The PDK used here is IHP SG13G2 with a modified .lib file: the timing, capacitance and power values were changed, while the .lef, .gds and wire RC files are unchanged. All results below are for the modified .lib, and differ from what the original PDK gives.

===== config.mk =====
export PLATFORM = ihp-sg13g2
export DESIGN_NAME = mips_fetch_unit
export DESIGN_NICKNAME = d
export VERILOG_FILES = /design/src/rtl/mips_fetch_unit.sv
export SDC_FILE = /design/constraint.sdc
export NUM_CORES = 1
export LEC_CHECK = 0
export ABC_AREA = 1
export CORE_ASPECT_RATIO = 1.75
export CORE_MARGIN = 35
export CORE_UTILIZATION = 60
export DETAILED_ROUTE_END_ITERATION = 6
export DONT_BUFFER_PORTS = 1
export LIB_FILES = /design/modified/sg13g2_stdcell_typ_1p20V_25C.lib
export PLACE_DENSITY = 0.87
export SETUP_SLACK_MARGIN = 0.02
export SYNTH_ARGS = -nofsm -noshare
export SYNTH_HDL_FRONTEND = slang
export SYNTH_SLANG_ARGS = --single-unit
export TNS_END_PERCENT = 10

===== constraint.sdc =====
create_clock -name clk -period 2.36 [get_ports clk]
set_input_delay 0.354 -clock clk [delete_from_list [all_inputs] [get_ports clk]]
set_output_delay 0.354 -clock clk [all_outputs]
set_load 0.01 [all_outputs]

===== src/rtl/mips_fetch_unit.sv =====
// -----------------------------------------------------------------------------
// mips_fetch_unit
//   Multi-beat instruction fetch unit. An instruction of INSTR_W bits is
//   assembled from BEATS = INSTR_W/MEM_W memory beats, fetched least
//   significant lane first from consecutive byte addresses starting at pc.
//   Once complete, the instruction is held until the consumer accepts it;
//   pc then advances by BEATS and the delivered-instruction count steps.
//   A redirect restarts fetch from redirect_pc in any state.
//
// Handshakes:
//   memory side:   a beat transfers on a cycle where mem_req && mem_ready.
//   consumer side: an instruction transfers on a cycle where
//                  instr_valid && instr_ready && !redirect.
//   instr_valid never drops without a transfer except on redirect/reset.
//
// Ports:
//   clk, reset            clock, synchronous active-high reset
//   mem_req, mem_addr     beat request and its byte address (pc + beat)
//   mem_ready, memdata    beat accepted / read data
//   instr, op, funct      assembled instruction and its op/funct fields
//   instr_valid           instr holds a complete instruction
//   instr_ready           consumer accepts instr (only used in HOLD)
//   redirect, redirect_pc branch/jump restart request and target
//   pc                    address of the instruction being fetched or held
//   fetch_count           saturating count of delivered instructions
//   dbg_state             current FSM state (0 = FETCH, 1 = HOLD)
// -----------------------------------------------------------------------------
module mips_fetch_unit #(
  parameter int ADDR_W  = 8,
  parameter int MEM_W   = 8,
  parameter int INSTR_W = 32
) (
  input  logic               clk,
  input  logic               reset,
  output logic               mem_req,
  output logic [ADDR_W-1:0]  mem_addr,
  input  logic               mem_ready,
  input  logic [MEM_W-1:0]   memdata,
  output logic [INSTR_W-1:0] instr,
  output logic [5:0]         op,
  output logic [5:0]         funct,
  output logic               instr_valid,
  input  logic               instr_ready,
  input  logic               redirect,
  input  logic [ADDR_W-1:0]  redirect_pc,
  output logic [ADDR_W-1:0]  pc,
  output logic [15:0]        fetch_count,
  output logic               dbg_state
);

  localparam int BEATS  = INSTR_W / MEM_W;
  localparam int BEAT_W = (BEATS > 1) ? $clog2(BEATS) : 1;
  localparam logic [BEAT_W-1:0] LAST_BEAT = BEAT_W'(BEATS - 1);

  typedef enum logic {
    ST_FETCH = 1'b0,
    ST_HOLD  = 1'b1
  } state_t;

  state_t               r_state;
  logic [BEAT_W-1:0]    r_beat;
  logic [ADDR_W-1:0]    r_pc;
  logic [INSTR_W-1:0]   r_instr;
  logic                 r_valid;
  logic [15:0]          r_count;

  state_t               w_state_nxt;
  logic [BEAT_W-1:0]    w_beat_nxt;
  logic [ADDR_W-1:0]    w_pc_nxt;
  logic                 w_valid_nxt;
  logic [15:0]          w_count_nxt;
  logic                 w_lane_we;

  // Next-state and output decode. Redirect outranks everything, including a
  // beat that memory is presenting in the same cycle.
  always_comb begin
    w_state_nxt = r_state;
    w_beat_nxt  = r_beat;
    w_pc_nxt    = r_pc;
    w_valid_nxt = r_valid;
    w_count_nxt = r_count;
    w_lane_we   = 1'b0;
    mem_req     = (r_state == ST_FETCH) && !redirect;

    if (redirect) begin
      w_state_nxt = ST_FETCH;
      w_beat_nxt  = '0;
      w_pc_nxt    = redirect_pc;
      w_valid_nxt = 1'b0;
    end else begin
      case (r_state)
        ST_FETCH: begin
          if (mem_ready) begin
            w_lane_we = 1'b1;
            if (r_beat == LAST_BEAT) begin
              w_beat_nxt  = '0;
              w_state_nxt = ST_HOLD;
              w_valid_nxt = 1'b1;
            end else begin
              w_beat_nxt = r_beat + BEAT_W'(1);
            end
          end
        end
        ST_HOLD: begin
          if (instr_ready) begin
            w_state_nxt = ST_FETCH;
            w_valid_nxt = 1'b0;
            w_pc_nxt    = r_pc + ADDR_W'(BEATS);
            w_count_nxt = (r_count == 16'hFFFF) ? r_count : r_count + 16'd1;
          end
        end
        default: begin
          w_state_nxt = ST_FETCH;
        end
      endcase
    end
  end

  // State register.
  always_ff @(posedge clk) begin
    if (reset) begin
      r_state <= ST_FETCH;
    end else begin
      r_state <= w_state_nxt;
    end
  end

  // Datapath registers.
  always_ff @(posedge clk) begin
    if (reset) begin
      r_beat  <= '0;
      r_pc    <= '0;
      r_instr <= '0;
      r_valid <= 1'b0;
      r_count <= '0;
    end else begin
      r_beat  <= w_beat_nxt;
      r_pc    <= w_pc_nxt;
      r_valid <= w_valid_nxt;
      r_count <= w_count_nxt;
      if (w_lane_we) begin
        r_instr[int'(r_beat) * MEM_W +: MEM_W] <= memdata;
      end
    end
  end

  assign mem_addr    = r_pc + ADDR_W'(r_beat);
  assign instr       = r_instr;
  assign op          = r_instr[INSTR_W-1 -: 6];
  assign funct       = r_instr[5:0];
  assign instr_valid = r_valid;
  assign pc          = r_pc;
  assign fetch_count = r_count;
  assign dbg_state   = r_state;

endmodule


===== ihp-sg13g2_excerpts/config.mk =====
# From ihp-sg13g2/config.mk (excerpt)
# The design's config.mk overrides what is set with ?=.
export DONT_USE_CELLS += \
sg13g2_lgcp_1 \
sg13g2_sighold \
sg13g2_slgcp_1 \
sg13g2_dfrbp_2
export IO_PLACER_V ?= Metal2
export IO_PLACER_H ?= Metal3
export CORE_MARGIN ?= 17.5
export PLACE_DENSITY ?= 0.65
export MIN_ROUTING_LAYER    ?= Metal2
export MAX_ROUTING_LAYER    ?= Metal5

===== ihp-sg13g2_excerpts/tech.lef =====
# From ihp-sg13g2/lef/sg13g2_tech.lef (excerpt)
LAYER Metal1
  TYPE ROUTING ;
  DIRECTION HORIZONTAL ;
  PITCH 0.42 ;
  WIDTH 0.16 ;
END Metal1
LAYER Metal2
  TYPE ROUTING ;
  DIRECTION VERTICAL ;
  PITCH 0.48 ;
  WIDTH 0.20 ;
END Metal2
LAYER Metal3
  TYPE ROUTING ;
  DIRECTION HORIZONTAL ;
  PITCH 0.42 ;
  WIDTH 0.20 ;
END Metal3
LAYER Metal4
  TYPE ROUTING ;
  DIRECTION VERTICAL ;
  PITCH 0.48 ;
  WIDTH 0.20 ;
END Metal4
LAYER Metal5
  TYPE ROUTING ;
  DIRECTION HORIZONTAL ;
  PITCH 0.42 ;
  WIDTH 0.20 ;
END Metal5
# From ihp-sg13g2/lef/sg13g2_stdcell.lef (excerpt)
SITE CoreSite
  CLASS CORE ;
  SIZE 0.48 BY 3.78 ;
END CoreSite

===== ihp-sg13g2_excerpts/setRC.tcl =====
# From ihp-sg13g2/setRC.tcl (excerpt)
# kohm/um and pF/um, for estimates until the routed wires are extracted.
set_layer_rc -layer Metal2 -resistance 2.53519E-03 -capacitance 1.69121E-04
set_layer_rc -layer Metal3 -resistance 1.54329E-03 -capacitance 1.82832E-04
set_layer_rc -layer Metal4 -resistance 6.31424E-04 -capacitance 1.66454E-04
set_layer_rc -layer Metal5 -resistance 6.84051E-04 -capacitance 8.57431E-05
set_wire_rc -signal -resistance 2.07259E-03 -capacitance 1.73072E-04
set_wire_rc -clock -resistance 2.48603E-03 -capacitance 1.44812E-04

===== ihp-sg13g2_excerpts/modified/cells.lib =====
/* modified .lib (not the original values) */
/* Excerpt of the modified library that the flow read. It holds, for a selection of cell families,
   the type with the most total area after synthesis (run 1). It also covers part of the worst setup
   path after synthesis (run 1). Some of that path's arcs have their delay table, with only the
   index points near the path's slews and loads. The other tables are samples, cut to their first
   index points. Other cells, attributes and tables are omitted. */
/* /design/modified/sg13g2_stdcell_typ_1p20V_25C.lib (modified) */
library (sg13g2_stdcell_typ_1p20V_25C) {
  delay_model : table_lookup;
  capacitive_load_unit (1,pf);
  leakage_power_unit : "1pW";
  time_unit : "1ns";
  voltage_unit : "1V";
  input_threshold_pct_fall : 50;
  input_threshold_pct_rise : 50;
  nom_voltage : 1.2;
  output_threshold_pct_fall : 50;
  output_threshold_pct_rise : 50;
  slew_lower_threshold_pct_fall : 20;
  slew_lower_threshold_pct_rise : 20;
  slew_upper_threshold_pct_fall : 80;
  slew_upper_threshold_pct_rise : 80;
  power_lut_template (POWER_7x7ds1) {
    variable_1 : input_transition_time;
    variable_2 : total_output_net_capacitance;
  }
  lu_table_template (TIMING_DELAY_7x7ds1) {
    variable_1 : input_net_transition;
    variable_2 : total_output_net_capacitance;
  }
  power_lut_template (passive_POWER_7x1ds1) {
    variable_1 : input_transition_time;
  }
  cell (sg13g2_a21oi_1) {
    area : 9.072;
    cell_leakage_power : 135.083;
    pin (Y) {
      direction : "output";
      function : "!((A1*A2)+B1)";
      timing () {
        related_pin : "A1";
        timing_sense : negative_unate;
        timing_type : combinational;
        cell_rise (TIMING_DELAY_7x7ds1) {
          index_1 ("0.0186, 0.0966, 0.174");
          index_2 ("0.001, 0.0234");
          values ( \
            "0.045972, 0.175129", \
            "0.0711948, 0.206939", \
            "0.0850019, 0.233683" \
          );
        }
      }
    }
    pin (A1) {
      direction : "input";
      capacitance : 0.002381;
    }
    pin (A2) {
      direction : "input";
      capacitance : 0.0024091;
    }
    pin (B1) {
      direction : "input";
      capacitance : 0.00227385;
    }
  }
  cell (sg13g2_buf_1) {
    area : 7.2576;
    cell_leakage_power : 92.6663;
    pin (X) {
      direction : "output";
      function : "A";
    }
    pin (A) {
      direction : "input";
      capacitance : 0.00172018;
    }
  }
  cell (sg13g2_buf_8) {
    area : 23.5872;
    pin (X) {
      direction : "output";
      function : "A";
      timing () {
        related_pin : "A";
        timing_sense : positive_unate;
        timing_type : combinational;
        cell_rise (TIMING_DELAY_7x7ds1) {
          index_1 ("0.0186, 0.0966, 0.174");
          index_2 ("0.001, 0.1872");
          values ( \
            "0.0597813, 0.137721", \
            "0.100236, 0.179434", \
            "0.126555, 0.207854" \
          );
        }
      }
    }
    pin (A) {
      direction : "input";
      capacitance : 0.00650999;
    }
  }
  cell (sg13g2_dfrbpq_1) {
    area : 48.9888;
    cell_leakage_power : 607.514;
    pin (Q) {
      direction : "output";
      function : "IQ";
      timing () {
        related_pin : "CLK";
        timing_sense : non_unate;
        timing_type : rising_edge;
        cell_rise (TIMING_DELAY_7x7ds1) {
          index_1 ("0.0186, 0.0966");
          index_2 ("0.001, 0.0234");
          values ( \
            "0.107855, 0.152874", \
            "0.133779, 0.179194" \
          );
        }
      }
    }
    pin (CLK) {
      direction : "input";
      capacitance : 0.00265889;
      internal_power () {
        rise_power (passive_POWER_7x1ds1) {
          index_1 ("0.0186, 0.0966");
          values ( \
            "0.0101631, 0.00980766" \
          );
        }
      }
    }
    pin (D) {
      direction : "input";
      capacitance : 0.00136284;
    }
    pin (RESET_B) {
      direction : "input";
      capacitance : 0.00488319;
    }
    ff (IQ,IQN) {
      clear : "RESET_B'";
      clocked_on : "CLK";
      next_state : "D";
    }
  }
  cell (sg13g2_inv_1) {
    area : 5.4432;
    cell_leakage_power : 80.0141;
    pin (Y) {
      direction : "output";
      function : "!(A)";
      timing () {
        related_pin : "A";
        timing_sense : negative_unate;
        timing_type : combinational;
        cell_rise (TIMING_DELAY_7x7ds1) {
          index_1 ("0.0186, 0.0966, 0.174");
          index_2 ("0.001, 0.0234");
          values ( \
            "0.0164518, 0.0679175", \
            "0.0318667, 0.101903", \
            "0.0395674, 0.128824" \
          );
        }
      }
      internal_power () {
        related_pin : "A";
        rise_power (POWER_7x7ds1) {
          index_1 ("0.0186, 0.0966");
          index_2 ("0.001, 0.0234, 0.039");
          values ( \
            "0.00144245, 0.0018549, 0.00184923", \
            "0.00144202, 0.00162531, 0.00169813" \
          );
        }
      }
    }
    pin (A) {
      direction : "input";
      capacitance : 0.00217926;
    }
  }
  cell (sg13g2_nand2_1) {
    area : 7.2576;
    cell_leakage_power : 102.369;
    pin (Y) {
      direction : "output";
      function : "!(A*B)";
      internal_power () {
        related_pin : "B";
        rise_power (POWER_7x7ds1) {
          index_1 ("0.0186, 0.0966");
          index_2 ("0.001, 0.0234, 0.039");
          values ( \
            "0.00161125, 0.00173311, 0.00171273", \
            "0.00148524, 0.00162067, 0.00162496" \
          );
        }
      }
    }
    pin (A) {
      direction : "input";
      capacitance : 0.00193357;
    }
    pin (B) {
      direction : "input";
      capacitance : 0.00199534;
    }
  }
  cell (sg13g2_nand3_1) {
    area : 9.072;
    pin (Y) {
      direction : "output";
      function : "!(A*B*C)";
      timing () {
        related_pin : "A";
        timing_sense : negative_unate;
        timing_type : combinational;
        cell_fall (TIMING_DELAY_7x7ds1) {
          index_1 ("0.0186, 0.0966");
          index_2 ("0.001, 0.0234, 0.039");
          values ( \
            "0.0333865, 0.136985, 0.207713", \
            "0.0527597, 0.164982, 0.236112" \
          );
        }
      }
    }
    pin (A) {
      direction : "input";
      capacitance : 0.00192945;
    }
    pin (B) {
      direction : "input";
      capacitance : 0.00201636;
    }
    pin (C) {
      direction : "input";
      capacitance : 0.00199604;
    }
  }
  cell (sg13g2_nand4_1) {
    area : 10.8864;
    pin (Y) {
      direction : "output";
      function : "!(A*B*C*D)";
      timing () {
        related_pin : "A";
        timing_sense : negative_unate;
        timing_type : combinational;
        cell_fall (TIMING_DELAY_7x7ds1) {
          index_1 ("0.0186, 0.0966");
          index_2 ("0.001, 0.0234");
          values ( \
            "0.0434281, 0.17952", \
            "0.0632957, 0.204821" \
          );
        }
      }
    }
    pin (A) {
      direction : "input";
      capacitance : 0.00192359;
    }
    pin (B) {
      direction : "input";
      capacitance : 0.00201693;
    }
    pin (C) {
      direction : "input";
      capacitance : 0.00202948;
    }
    pin (D) {
      direction : "input";
      capacitance : 0.00200956;
    }
  }
  cell (sg13g2_nor2b_1) {
    area : 9.072;
    pin (Y) {
      direction : "output";
      function : "!(A+!B_N)";
      timing () {
        related_pin : "A";
        timing_sense : negative_unate;
        timing_type : combinational;
        cell_rise (TIMING_DELAY_7x7ds1) {
          index_1 ("0.0186, 0.0966");
          index_2 ("0.001, 0.0234");
          values ( \
            "0.0328495, 0.156322", \
            "0.0541763, 0.189125" \
          );
        }
      }
    }
    pin (A) {
      direction : "input";
      capacitance : 0.00225108;
    }
    pin (B_N) {
      direction : "input";
      capacitance : 0.00174477;
    }
  }
  cell (sg13g2_nor2b_2) {
    area : 12.7008;
    cell_leakage_power : 168.654;
    pin (Y) {
      direction : "output";
      function : "!(A+!B_N)";
      timing () {
        related_pin : "A";
        timing_sense : negative_unate;
        timing_type : combinational;
        cell_rise (TIMING_DELAY_7x7ds1) {
          index_1 ("0.0966, 0.174");
          index_2 ("0.001, 0.0468");
          values ( \
            "0.0477139, 0.188086", \
            "0.057384, 0.219314" \
          );
        }
      }
      timing () {
        related_pin : "B_N";
        timing_sense : positive_unate;
        timing_type : combinational;
        cell_fall (TIMING_DELAY_7x7ds1) {
          index_1 ("0.0186, 0.0966, 0.174");
          index_2 ("0.001, 0.0468");
          values ( \
            "0.0651461, 0.120693", \
            "0.0993612, 0.155884", \
            "0.122278, 0.180099" \
          );
        }
      }
    }
    pin (A) {
      direction : "input";
      capacitance : 0.00436717;
    }
    pin (B_N) {
      direction : "input";
      capacitance : 0.00206396;
    }
  }
  cell (sg13g2_o21ai_1) {
    area : 9.072;
    cell_leakage_power : 131.706;
    pin (Y) {
      direction : "output";
      function : "!((A1+A2)*B1)";
      timing () {
        related_pin : "A1";
        timing_sense : negative_unate;
        timing_type : combinational;
        cell_rise (TIMING_DELAY_7x7ds1) {
          index_1 ("0.0186, 0.0966");
          index_2 ("0.001, 0.0234");
          values ( \
            "0.062831, 0.210209", \
            "0.0896274, 0.24067" \
          );
        }
      }
    }
    pin (A1) {
      direction : "input";
      capacitance : 0.0023938;
    }
    pin (A2) {
      direction : "input";
      capacitance : 0.00237183;
    }
    pin (B1) {
      direction : "input";
      capacitance : 0.00227884;
    }
  }
  cell (sg13g2_tiehi) {
    area : 7.2576;
    cell_leakage_power : 43.5496;
    pin (L_HI) {
      direction : "output";
      function : "1";
    }
  }
  cell (sg13g2_xnor2_1) {
    area : 14.5152;
    cell_leakage_power : 227.877;
    pin (Y) {
      direction : "output";
      function : "!(A^B)";
      timing () {
        related_pin : "A";
        timing_sense : non_unate;
        timing_type : combinational;
        cell_rise (TIMING_DELAY_7x7ds1) {
          index_1 ("0.0186, 0.0966");
          index_2 ("0.001, 0.0234, 0.039");
          values ( \
            "0.0331816, 0.113713, 0.168572", \
            "0.0499821, 0.133336, 0.188416" \
          );
        }
      }
    }
    pin (A) {
      direction : "input";
      capacitance : 0.004385;
    }
    pin (B) {
      direction : "input";
      capacitance : 0.00396888;
    }
  }
}

# results with the modified .lib
Cells and area after synthesis (run 1), for the excerpt's cell types

Cells by type:

| library cell    | number | area of all instances (um^2) |
|---|---|---|
| dfrbpq_1        | 60     | 2939.3 |
| nand2_1         | 60     | 435.5 |
| inv_1           | 73     | 397.4 |
| o21ai_1         | 42     | 381.0 |
| a21oi_1         | 36     | 326.6 |
| xnor2_1         | 21     | 304.8 |
| nand3_1         | 26     | 235.9 |
| buf_1           | 23     | 166.9 |
| nor2b_2         | 9      | 114.3 |
| nand4_1         | 8      | 87.1 |
| nor2b_1         | 4      | 36.3 |
| buf_8           | 1      | 23.6 |
| tiehi           | 1      | 7.3 |
| other types (9) | 28     | 301.2 |
| all cells       | 392    | 5757.1 |

Slew, load and delay along the worst setup path after synthesis (run 1)

No wires, ideal clock.

Path kind: reg-to-reg
Clock arrival at the launching flip-flop: 0.0000 ns

Arc by arc:

| library cell | timing arc | edges        | input slew (ns) | fanout | load capacitance (pF) | cell delay (ns) |
|---|---|---|---|---|---|---|
| dfrbpq_1     | CLK to Q   | rise to rise | 0.0000          | 5      | 0.0227                | 0.1453 |
| nand3_1      | A to Y     | rise to fall | 0.0694          | 3      | 0.0124                | 0.1014 |
| nor2b_2      | A to Y     | fall to rise | 0.0982          | 2      | 0.0059                | 0.0631 |
| nand4_1      | A to Y     | rise to fall | 0.0530          | 2      | 0.0062                | 0.0840 |
| nor2b_1      | A to Y     | fall to rise | 0.0825          | 1      | 0.0019                | 0.0559 |
| nand4_1      | A to Y     | rise to fall | 0.0449          | 2      | 0.0062                | 0.0818 |
| nor2b_1      | A to Y     | fall to rise | 0.0817          | 1      | 0.0019                | 0.0557 |
| nand4_1      | A to Y     | rise to fall | 0.0448          | 2      | 0.0059                | 0.0801 |
| nand2_2      | A to Y     | fall to rise | 0.0801          | 6      | 0.0182                | 0.0510 |
| buf_8        | A to X     | rise to rise | 0.0434          | 10     | 0.0199                | 0.0806 |
| nand3_1      | A to Y     | rise to fall | 0.0264          | 1      | 0.0020                | 0.0401 |
| nor2b_2      | B_N to Y   | fall to fall | 0.0331          | 1      | 0.0014                | 0.0720 |

Arrival time: 0.9110 ns
Data required time: 2.2790 ns
Slack: 1.3679 ns

# results with the modified .lib
==> impl_metrics.toml, run 1 <==
[detailed_routing]
wirelength_metal2_um = 6610
drt_drc_violations_left = 0
wl_metal3_um = 5250
route.final.wire_length_um = 12300
initial_drc_count = 191
route.detailed.wl_per_inst_um = 26.6
viasPerCell = 5.64
drt-pass1-iter-count = 4
route.antenna.remaining_nets = 0
dr_total_vias = 2617
metal4WireLength_um = 456

[worst_setup_path]
startpoint_type = "register"
timing.setup.critical_path_class = "reg -> out"
worst_path_dominant_cell_family = "XOR/XNOR gates"
crit_chain = "xor2_1, inv_1, o21ai_1, nand2_1, nor2_1, xor2_1"
critical_path.most_common_cell = "xor2_1"
critical_path_buffers_and_inverters = 1
slowest_stage = "o21ai_1"
crit_path_max_incr_delay_ns = 0.19
end_kind = "output pin"
worst_ep_arrival_ns = 1.08
worst-endpoint-required_ns = 2.01
worst-path-max-fanout = 5

[floorplanning]
die_height_um = 200
start_util_pct = 62.4
floorplan.rows = 33
die-area_um2 = 28700
overall_die_width_um = 144
num_io_pins = 100
taps = 0
design.core.area_um2 = 9220

[cells_and_area]
area.growth.synth_to_final_pct = 13.8
fillCellCount = 440
antenna-diode-count = 0
post_route_cells_drive_above_1_share_pct = 7.76
layout.area.seq_um2 = 2940
multi_input_comb_area_um2 = 2190
nNetsFinal = 483

[timing]
timing.fmax_ghz = 0.698
fin_setup_tns_ns = 0
timing_max_transition_violations_final = 0
final_critical_path_setup_slack_ns = 0.928
setup_skew_after_layout_ns = 0.00333
timing.max_slew.rel_slack_pct = 90.8
final.min_clock_period_ns = 1.43
timing.hold.ws_ns = 0.0782
hold_viol = 0
max_slew.worst_pin.slew_ns = 0.231
setup_violations = 0
setup_repair_after_global_routing_missed_its_margin = "no"
pins_over_their_fanout_limit = 1
final_min_period_over_clock_period_pct = 60.7

[outcome]
violations = "max-fanout violations"
status = "complete, but fails checks"

[clock_network]
count_of_cells_resized_by_post_cts_repair = 0
cts_tree = "done"
clock_tree.root_cell = "buf_4"
number_of_buffers_between_clock_root_and_the_deepest_sink = 2
worst_setup_hold_path_clk_slew_ns = 0.03
number_of_buffers_added_by_the_clock_tree_synthesis_step = 17
cts.repair_timing.setup_buffer_count = 0
cts_hold_repair.buffers = 0
cts_max_level = 4
clock_insertion_delay_at_the_later_pin_of_the_skew_report_ns = 0.32
clock-sinks = 60

[place]
port_buffers = 0
place_ws_ns = 1.06
gp_routability_congestion = 0.558
detailedPlacementHpwl_um = 10300

[worst_hold_path]
hp-class = "in -> reg"

[job]
max-cap-violations = 0

[synthesis]
synth.area.top_cells = "dfrbpq_1 (51%), nand2_1 (7.6%), inv_1 (6.9%)"
synth.distinct_cells = 22
syn-instance-count = 392
synth.yosys.seq_area_share_pct = 51.1
synth_top_area_share_pct = 51.1
mappedNetlistArea_um2 = 5760
synth-seq-cells = 60
synth_area_per_cell_um2 = 14.7
yosysWarnings = 1
post-synth-top-area-cell = "dfrbpq_1"

[power_and_ir_drop]
power.leakage_nw = 176
pwr_density_cell_nw_per_um2 = 358
total_power_mw = 2.34
worst_ir_drop_vdd_mv = 4.08

[global_routing]
grt.total_usage_pct = 5.84
initial_antenna_violation_count = 0
first_global_vias = 2496
wire_length_of_the_first_global_routing_pass_um = 18300
grt_start_max_net_pins = 17
global_route_congestion_overflow_total = 0
## layout make-up
cell class	count	share of cell area [%]
timing repair buffer	19	2.11
clock buffer	21	6.87
multi-input combinational	231	33.4
tie	60	6.65
sequential	60	44.9
inverter	73	6.07
## power breakdown
part	internal, mW	total [mW]	switching (mW)
clock	0.709	0.970	0.260
sequential	1.29	1.31	0.0210
combinational	0.0194	0.0633	0.0439
## cell families after synthesis
group | after synthesis | share of synthesized area (%)
simple gates | 123 | 18.3
buf+inv | 100 | 10.8
compound gates | 82 | 13.2
flops | 60 | 51.1
xor+xnor | 26 | 6.56
other cells | 1 | 0.126
## worst reg2reg max path, delay by kind of cell, from the launching register on
| kind | cells | stage delay (ns) |
|---|---|---|
| buf+inv | 1 | 0.13 |
| flops | 1 | 0.18 |
| simple gates | 12 | 0.90 |
## worst paths after layout
| check | start | endpoint | slack [ns] | depth (start not counted) |
|---|---|---|---|---|
| min | reset | fetch_count[0]$_SDFFE_PP0P_ | 0.08 | 1 |
| max | pc[1]$_SDFFE_PP0P_ | mem_addr[7] | 0.93 | 6 |
| max reg2reg | fetch_count[1]$_SDFFE_PP0P_ | fetch_count[9]$_SDFFE_PP0P_ | 1.06 | 13 |
| min reg2reg | instr[14]$_SDFFE_PP0P_ | instr[14]$_SDFFE_PP0P_ | 0.23 | 2 |
## registers in the layout, summed over array words and instances, names as in the netlist
signal       flops
instr           32
fetch_count     16
pc               8
r_beat           2
dbg_state        1
instr_valid      1
## metrics by stage
step,std cells,cell area (µm²),util (%)
after global placement,443,6100,66.2
final,464,6550,71.0
after CTS,464,6550,71.0
after detailed placement,443,6100,66.2
after global routing,464,6550,71.0
after floorplan,451,6190,-
## cell usage after synthesis
library cell	n
nand4_1	8
buf_2	2
buf_1	23
nor2_2	3
xor2_1	5
nor3_2	1
nand3_1	26
nand2_1	60
nor2b_1	4
nand2b_1	1
tiehi	1
nand2_2	2
a21oi_1	36
buf_4	1
a21o_1	4
o21ai_1	42
buf_8	1
dfrbpq_1	60
xnor2_1	21
inv_1	73
nor2_1	9
nor2b_2	9
## per-layer routing
layer   vias up  global-route usage (%)  share of wire (%)
Metal4        0                       0                3.7
Metal5        -                       0                  0
Metal3       72                    8.91                 43
Metal2     1191                    15.2                 54
Metal1     1354                       -                  -
## layout by cell type, fill, tap and decap left out, types with 2 or more instances in the layout
master,instances
o21ai_1,42
nor2b_2,9
dfrbpq_1,60
a21o_1,4
nor2b_1,4
nand2_1,60
buf_4,5
tiehi,60
nor2_1,9
nand2_2,2
buf_8,16
xor2_1,5
a21oi_1,36
xnor2_1,21
nor2_2,3
buf_1,19
inv_1,73
nand4_1,8
nand3_1,26
Power figures use the tool's default switching activity.
==> run 2, diff against run 1 <==
--- a/config.mk
+++ b/config.mk
@@ -5,14 +5,14 @@
 export SDC_FILE = /design/constraint.sdc
 export NUM_CORES = 1
 export LEC_CHECK = 0
-export ABC_AREA = 1
+export ABC_AREA = 0
 export CORE_ASPECT_RATIO = 1.75
 export CORE_MARGIN = 35
-export CORE_UTILIZATION = 60
+export CORE_UTILIZATION = 56
 export DETAILED_ROUTE_END_ITERATION = 6
 export DONT_BUFFER_PORTS = 1
 export LIB_FILES = /design/modified/sg13g2_stdcell_typ_1p20V_25C.lib
-export PLACE_DENSITY = 0.87
+export PLACE_DENSITY = 0.86
 export SETUP_SLACK_MARGIN = 0.02
 export SYNTH_ARGS = -nofsm -noshare
 export SYNTH_HDL_FRONTEND = slang
==> constraint.sdc (replaced) <==
create_clock -name clk -period 1.2 [get_ports clk]
set_input_delay 0.18 -clock clk [delete_from_list [all_inputs] [get_ports clk]]
set_output_delay 0.18 -clock clk [all_outputs]
set_load 0.01 [all_outputs]
# results with the modified .lib
==> impl_metrics.toml, run 2 <==
[synthesis]
mappedNetlistArea_um2 = 5550
syn-instance-count = 340
yosys.cell_count.top_type = "dfrbpq_1"
synth_area_per_cell_um2 = 16.3
synth.distinct_cells = 30
synth-seq-cells = 60
post-synth-top-area-cell = "dfrbpq_1"
yosysWarnings = 1
synth_top_area_share_pct = 52.9
synth.top_cells.by_count = "dfrbpq_1 (60), a21oi_1 (52), nand2_1 (50), nand2b_1 (27), buf_1 (23)"
synth.yosys.seq_area_share_pct = 52.9
synth-main-ff-cell = "dfrbpq_1"
synth.area.top_cells = "dfrbpq_1 (53%), a21oi_1 (8.5%), nand2_1 (6.5%)"

[cells_and_area]
fin_cells = 436
postLayoutCoreUtil_pct = 69.9
area.growth.synth_to_final_pct = 21.0
antenna-diode-count = 0
nNetsFinal = 455
postLayoutCellArea_um2 = 6720
layout.cells.most_common = "tiehi"
most-common-layout-cells = "tiehi (60), dfrbpq_1 (59), a21oi_1 (51)"
post_route_cells_drive_above_1_share_pct = 6.88
flip_flop_count_of_the_largest_register_all_copies_and_words_added = 32

[power_and_ir_drop]
power.leakage_nw = 192
pwr_density_cell_nw_per_um2 = 695
worst_ir_drop_vdd_mv = 8.18

[timing]
max_slew.worst_pin.slew_ns = 0.250
timing.max_slew.rel_slack_pct = 90.0
final_critical_path_setup_slack_ns = 0.0681
timing.fmax_ghz = 0.883
setup_skew_after_layout_ns = 0.00374
final_min_period_over_clock_period_pct = 94.3
pins_over_their_fanout_limit = 1
timing_max_transition_violations_final = 0
setup_repair_after_global_routing_missed_its_margin = "yes"
hold_viol = 0
fin_setup_tns_ns = 0
setup_violations = 0
final.min_clock_period_ns = 1.13

[floorplanning]
overall_die_width_um = 145
design.core.area_um2 = 9620
taps = 0
num_io_pins = 100
floorplan.rows = 34
die-area_um2 = 29300
start_util_pct = 57.7
die_height_um = 202

[worst_setup_path]
timing.setup.critical_path_class = "in -> reg"
worst-path-max-fanout = 8
worst-endpoint-required_ns = 1.44
worst_ep_arrival_ns = 1.37
end_kind = "register"
worst_r2r_startpoint = "r_beat[0]$_SDFFE_PP0P_"
register_to_register_path_setup_slack_ns = 0.09
r2r_end = "r_beat[1]$_SDFFE_PP0P_"
worst-r2r-cell-count = 5
startpoint_type = "primary input"

[clock_network]
cts_tree = "done"
number_of_buffers_added_by_the_clock_tree_synthesis_step = 17
number_of_buffers_between_clock_root_and_the_deepest_sink = 2
clock-sinks = 60
cts_max_level = 4
clock_tree.root_cell = "buf_4"
worst_setup_hold_path_clk_slew_ns = 0.03
clock_insertion_delay_at_the_later_pin_of_the_skew_report_ns = 0.32

[global_routing]
global_route_congestion_overflow_total = 0
initial_antenna_violation_count = 0
grt_start_max_net_pins = 51
first_global_vias = 2487
grt.total_usage_pct = 6.10
wire_length_of_the_first_global_routing_pass_um = 19500

[outcome]
status = "complete, but fails checks"
violations = "max-fanout violations"

[place]
dp_cell_count = 383
gp_routability_congestion = 0.548
detailedPlacementHpwl_um = 9750
port_buffers = 0
placed_cell_area_um2 = 5820
place_ws_ns = 0.218

[worst_hold_path]
hold_path.startpoint = "instr_ready"
worstHoldPathCells = 4
min_to = "pc[3]$_SDFFE_PP0P_"
hp-class = "in -> reg"

[detailed_routing]
initial_drc_count = 207
drt_drc_violations_left = 0
drt-pass1-iter-count = 4
route.detailed.wl_per_inst_um = 30.9
dr_total_vias = 2602
route.antenna.remaining_nets = 0
route.final.wire_length_um = 13500
viasPerCell = 5.97

[job]
max-cap-violations = 0
==> run 2: changes by cell type in the layout (fill, tap and decap cells not counted), sizes merged, moves of 6 or more <==
cell and change:
o21ai -26, nor3 +12, dlygate4sd3 +22, buf +6, nor2b -7, nand3 -21, nand2 -12, a21oi +16
xnor2 -11, inv -62, nand2b +26, nor4 +8
==> run 2: cell type report <==
| class | instances | area [µm²] |
|---|---|---|
| Clock buffer | 21 | 450 |
| Fill cell | 420 | 2900 |
| Inverter | 11 | 59.9 |
| Multi-Input combinational cell | 237 | 2290 |
| Sequential cell | 60 | 2940 |
| Tie cell | 60 | 435 |
| Timing Repair Buffer | 47 | 550 |
==> run 2: layer usage <==
metal | GRT usage [%] | wire length, µm
Metal2 | 16.4 | 7850
Metal3 | 8.77 | 5390
Metal4 | 0.0149 | 216
Metal5 | 0 | 0
==> run 2: kinds of logic (layout without fill, tap and decap cells) <==
kind of cell              Yosys count  count (layout)  share of synthesized area, %
buffers and inverters              42              79                          6.01
and+or+nand+nor                   142             142                          22.6
DFF                                60              60                          52.9
other                               1              60                         0.131
AOI/OAI and AO/OA                  73              73                          12.3
xor gates and xnor gates           17              17                          4.44
muxes                               5               5                          1.63
==> run 2: metrics by stage <==
step	power [mW]	hold slack (ns)
2_1_floorplan	2.68	0.211
3_3_place_gp	2.68	0.235
3_5_place_dp	2.69	0.234
4_1_cts	4.68	0.00530
5_1_grt	4.80	0.00364
6_report	4.67	0.0246
==> run 2: timing repair <==
action | 4_1_cts | 5_1_grt
setup endpoints to repair | 3 | 10
hold buffers | 22 | 1
hold endpoints to repair | 55 | 1
setup buffers | 0 | 1
pin swaps | 1 | 3
gates resized for setup | 2 | 4
==> run 2: worst max path at each step <==
stage          slack (ns)                   start                            to  cells after the start
6_report             0.07                redirect            pc[2]$_SDFFE_PP0P_                      6
5_1_grt             0.002  r_beat[0]$_SDFFE_PP0P_                   mem_addr[4]                      4
4_1_cts              0.02      pc[0]$_SDFFE_PP0P_                   mem_addr[4]                      4
3_5_place_dp         0.22  r_beat[0]$_SDFFE_PP0P_        instr[15]$_SDFFE_PP0P_                      6
3_3_place_gp         0.24  r_beat[0]$_SDFFE_PP0P_        instr[12]$_SDFFE_PP0P_                      6
2_1_floorplan        0.33                redirect  fetch_count[13]$_SDFFE_PP0P_                      6
==> run 2: critical path, stage by stage <==
cell	delay, ns
dlygate4sd3_1	0.43
buf_4	0.13
inv_1	0.07
nand2_1	0.05
a21oi_1	0.10
dlygate4sd3_1	0.41
==> run 2: power by group <==
| group | switching, mW | internal, mW |
|---|---|---|
| clock | 0.523 | 1.40 |
| combinational | 0.0996 | 0.0879 |
| sequential | 0.0356 | 2.53 |
| total | 0.659 | 4.01 |
==> run 3, diff against run 2 <==
--- a/config.mk
+++ b/config.mk
@@ -12,7 +12,7 @@
 export DETAILED_ROUTE_END_ITERATION = 6
 export DONT_BUFFER_PORTS = 1
 export LIB_FILES = /design/modified/sg13g2_stdcell_typ_1p20V_25C.lib
-export PLACE_DENSITY = 0.86
+export PLACE_DENSITY_LB_ADDON = 0.3
 export SETUP_SLACK_MARGIN = 0.02
 export SYNTH_ARGS = -nofsm -noshare
 export SYNTH_HDL_FRONTEND = slang
# results with the modified .lib
==> impl_metrics.toml, run 3 (synthesis results as in run 2) <==
[timing]
final_min_period_over_clock_period_pct = 92.0
fin_setup_tns_ns = 0
final.min_clock_period_ns = 1.10
timing_max_transition_violations_final = 0
hold_viol = 0
max_slew.worst_pin.slew_ns = 0.258
timing.fmax_ghz = 0.906
setup_skew_after_layout_ns = 0.00231
setup_violations = 0
setup_repair_after_global_routing_missed_its_margin = "no"
timing.max_slew.rel_slack_pct = 89.7
pins_over_their_fanout_limit = 1

[worst_setup_path]
end_kind = "register"
startpoint_type = "primary input"
worst_ep_arrival_ns = 1.34
worst-r2r-cell-count = 5
worst-endpoint-required_ns = 1.43
worst_r2r_startpoint = "r_beat[0]$_SDFFE_PP0P_"
timing.setup.critical_path_class = "in -> reg"
r2r_end = "instr_valid$_SDFFE_PP0P_"
register_to_register_path_setup_slack_ns = 0.11
worst-path-max-fanout = 8

[floorplanning]
die_height_um = 202
design.core.area_um2 = 9620
floorplan.rows = 34
num_io_pins = 100
start_util_pct = 57.7
die-area_um2 = 29300
taps = 0
overall_die_width_um = 145

[clock_network]
number_of_buffers_added_by_the_clock_tree_synthesis_step = 17
cts_max_level = 4
clock_insertion_delay_at_the_later_pin_of_the_skew_report_ns = 0.32
worst_setup_hold_path_clk_slew_ns = 0.03
clock_tree.root_cell = "buf_4"
clock-sinks = 60
cts_tree = "done"
number_of_buffers_between_clock_root_and_the_deepest_sink = 2
cts.repair_timing.setup_buffer_count = 0

[global_routing]
grt.total_usage_pct = 6.10
first_global_vias = 2449
global_route_congestion_overflow_total = 0
initial_antenna_violation_count = 0
wire_length_of_the_first_global_routing_pass_um = 19500
grt_start_max_net_pins = 50

[detailed_routing]
route.antenna.remaining_nets = 0
viasPerCell = 6.02
drt-pass1-iter-count = 4
route.detailed.wl_per_inst_um = 30.7
route.final.wire_length_um = 13400
initial_drc_count = 246
drt_drc_violations_left = 0
dr_total_vias = 2619

[worst_hold_path]
min_to = "pc[3]$_SDFFE_PP0P_"
worstHoldPathCells = 4
hp-class = "in -> reg"
hold_path.startpoint = "instr_ready"

[cells_and_area]
fillCellCount = 445
antenna-diode-count = 0
multi_input_comb_area_um2 = 2290
layout.cells.most_common = "tiehi"
post_route_cells_drive_above_1_share_pct = 6.90
flip_flop_count_of_the_largest_register_all_copies_and_words_added = 32
area.growth.synth_to_final_pct = 21.2
most-common-layout-cells = "tiehi (60), dfrbpq_1 (59), a21oi_1 (51)"
nNetsFinal = 454
layout.area.seq_um2 = 2940

[place]
detailedPlacementHpwl_um = 9910
port_buffers = 0
gp_routability_congestion = 0.546

[outcome]
status = "complete, but fails checks"
violations = "max-fanout violations"

[power_and_ir_drop]
total_power_mw = 4.65
power.leakage_nw = 187
worst_ir_drop_vdd_mv = 8.48
pwr_density_cell_nw_per_um2 = 692

[job]
max-cap-violations = 0
[run 3: metrics by stage]
stage | area, µm² | setup WS [ns] | util (%) | cells | hold WS (ns)
final | 6730 | 0.0963 | 69.9 | 435 | 0.0369
after global placement | 5810 | 0.242 | 60.4 | 382 | 0.235
after floorplan | 5980 | 0.325 | - | 399 | 0.211
after detailed placement | 5810 | 0.215 | 60.4 | 382 | 0.236
after global routing | 6730 | 0.0167 | 69.9 | 435 | 0.0166
after CTS | 6640 | 0.0239 | 69.0 | 426 | 0.00445
[run 3: layer usage]
| layer | vias up | track usage (%) | wire (µm) |
|---|---|---|---|
| Metal5 | - | 0 | 0 |
| Metal4 | 0 | 0.0149 | 780 |
| Metal3 | 111 | 8.70 | 5470 |
| Metal2 | 1186 | 16.5 | 7110 |
| Metal1 | 1322 | - | - |
[run 3: final cells by class]
class,count,area share (%)
sequential,60,43.7
multi-input combinational,237,34.1
timing repair buffer,46,8.17
clock buffer,21,6.69
tie,60,6.47
inverter,11,0.890
[run 3: where the power goes]
| group | switching, mW | internal, mW |
|---|---|---|
| combinational | 0.0988 | 0.0879 |
| clock | 0.509 | 1.40 |
| sequential | 0.0353 | 2.53 |
[run 3: how the worst max path moves through the flow]
stage	startpoint	depth (start not counted)	endpoint	slack, ns
detailed placement	fetch_count[2]$_SDFFE_PP0P_	4	fetch_count[14]$_SDFFE_PP0P_	0.21
global route	pc[0]$_SDFFE_PP0P_	4	mem_addr[5]	0.02
floorplan	redirect	6	fetch_count[13]$_SDFFE_PP0P_	0.33
finish	redirect	4	instr_valid$_SDFFE_PP0P_	0.1
global placement	fetch_count[2]$_SDFFE_PP0P_	4	fetch_count[14]$_SDFFE_PP0P_	0.24
CTS	reset	3	fetch_count[4]$_SDFFE_PP0P_	0.02
[run 3: what timing repair did]
| item | CTS | global route |
|---|---|---|
| pin swaps | 0 | 2 |
| gates resized for setup | 1 | 5 |
| gates cloned | 0 | 0 |
| hold endpoints to repair | 55 | 0 |
| hold buffers | 23 | 0 |
| endpoints found under the setup margin | 3 | 11 |
[run 3: worst max-delay path, stage by stage]
cell and delay, ns:
dlygate4sd3_1 0.44, buf_4 0.13, nor4_1 0.15, dlygate4sd3_1 0.43
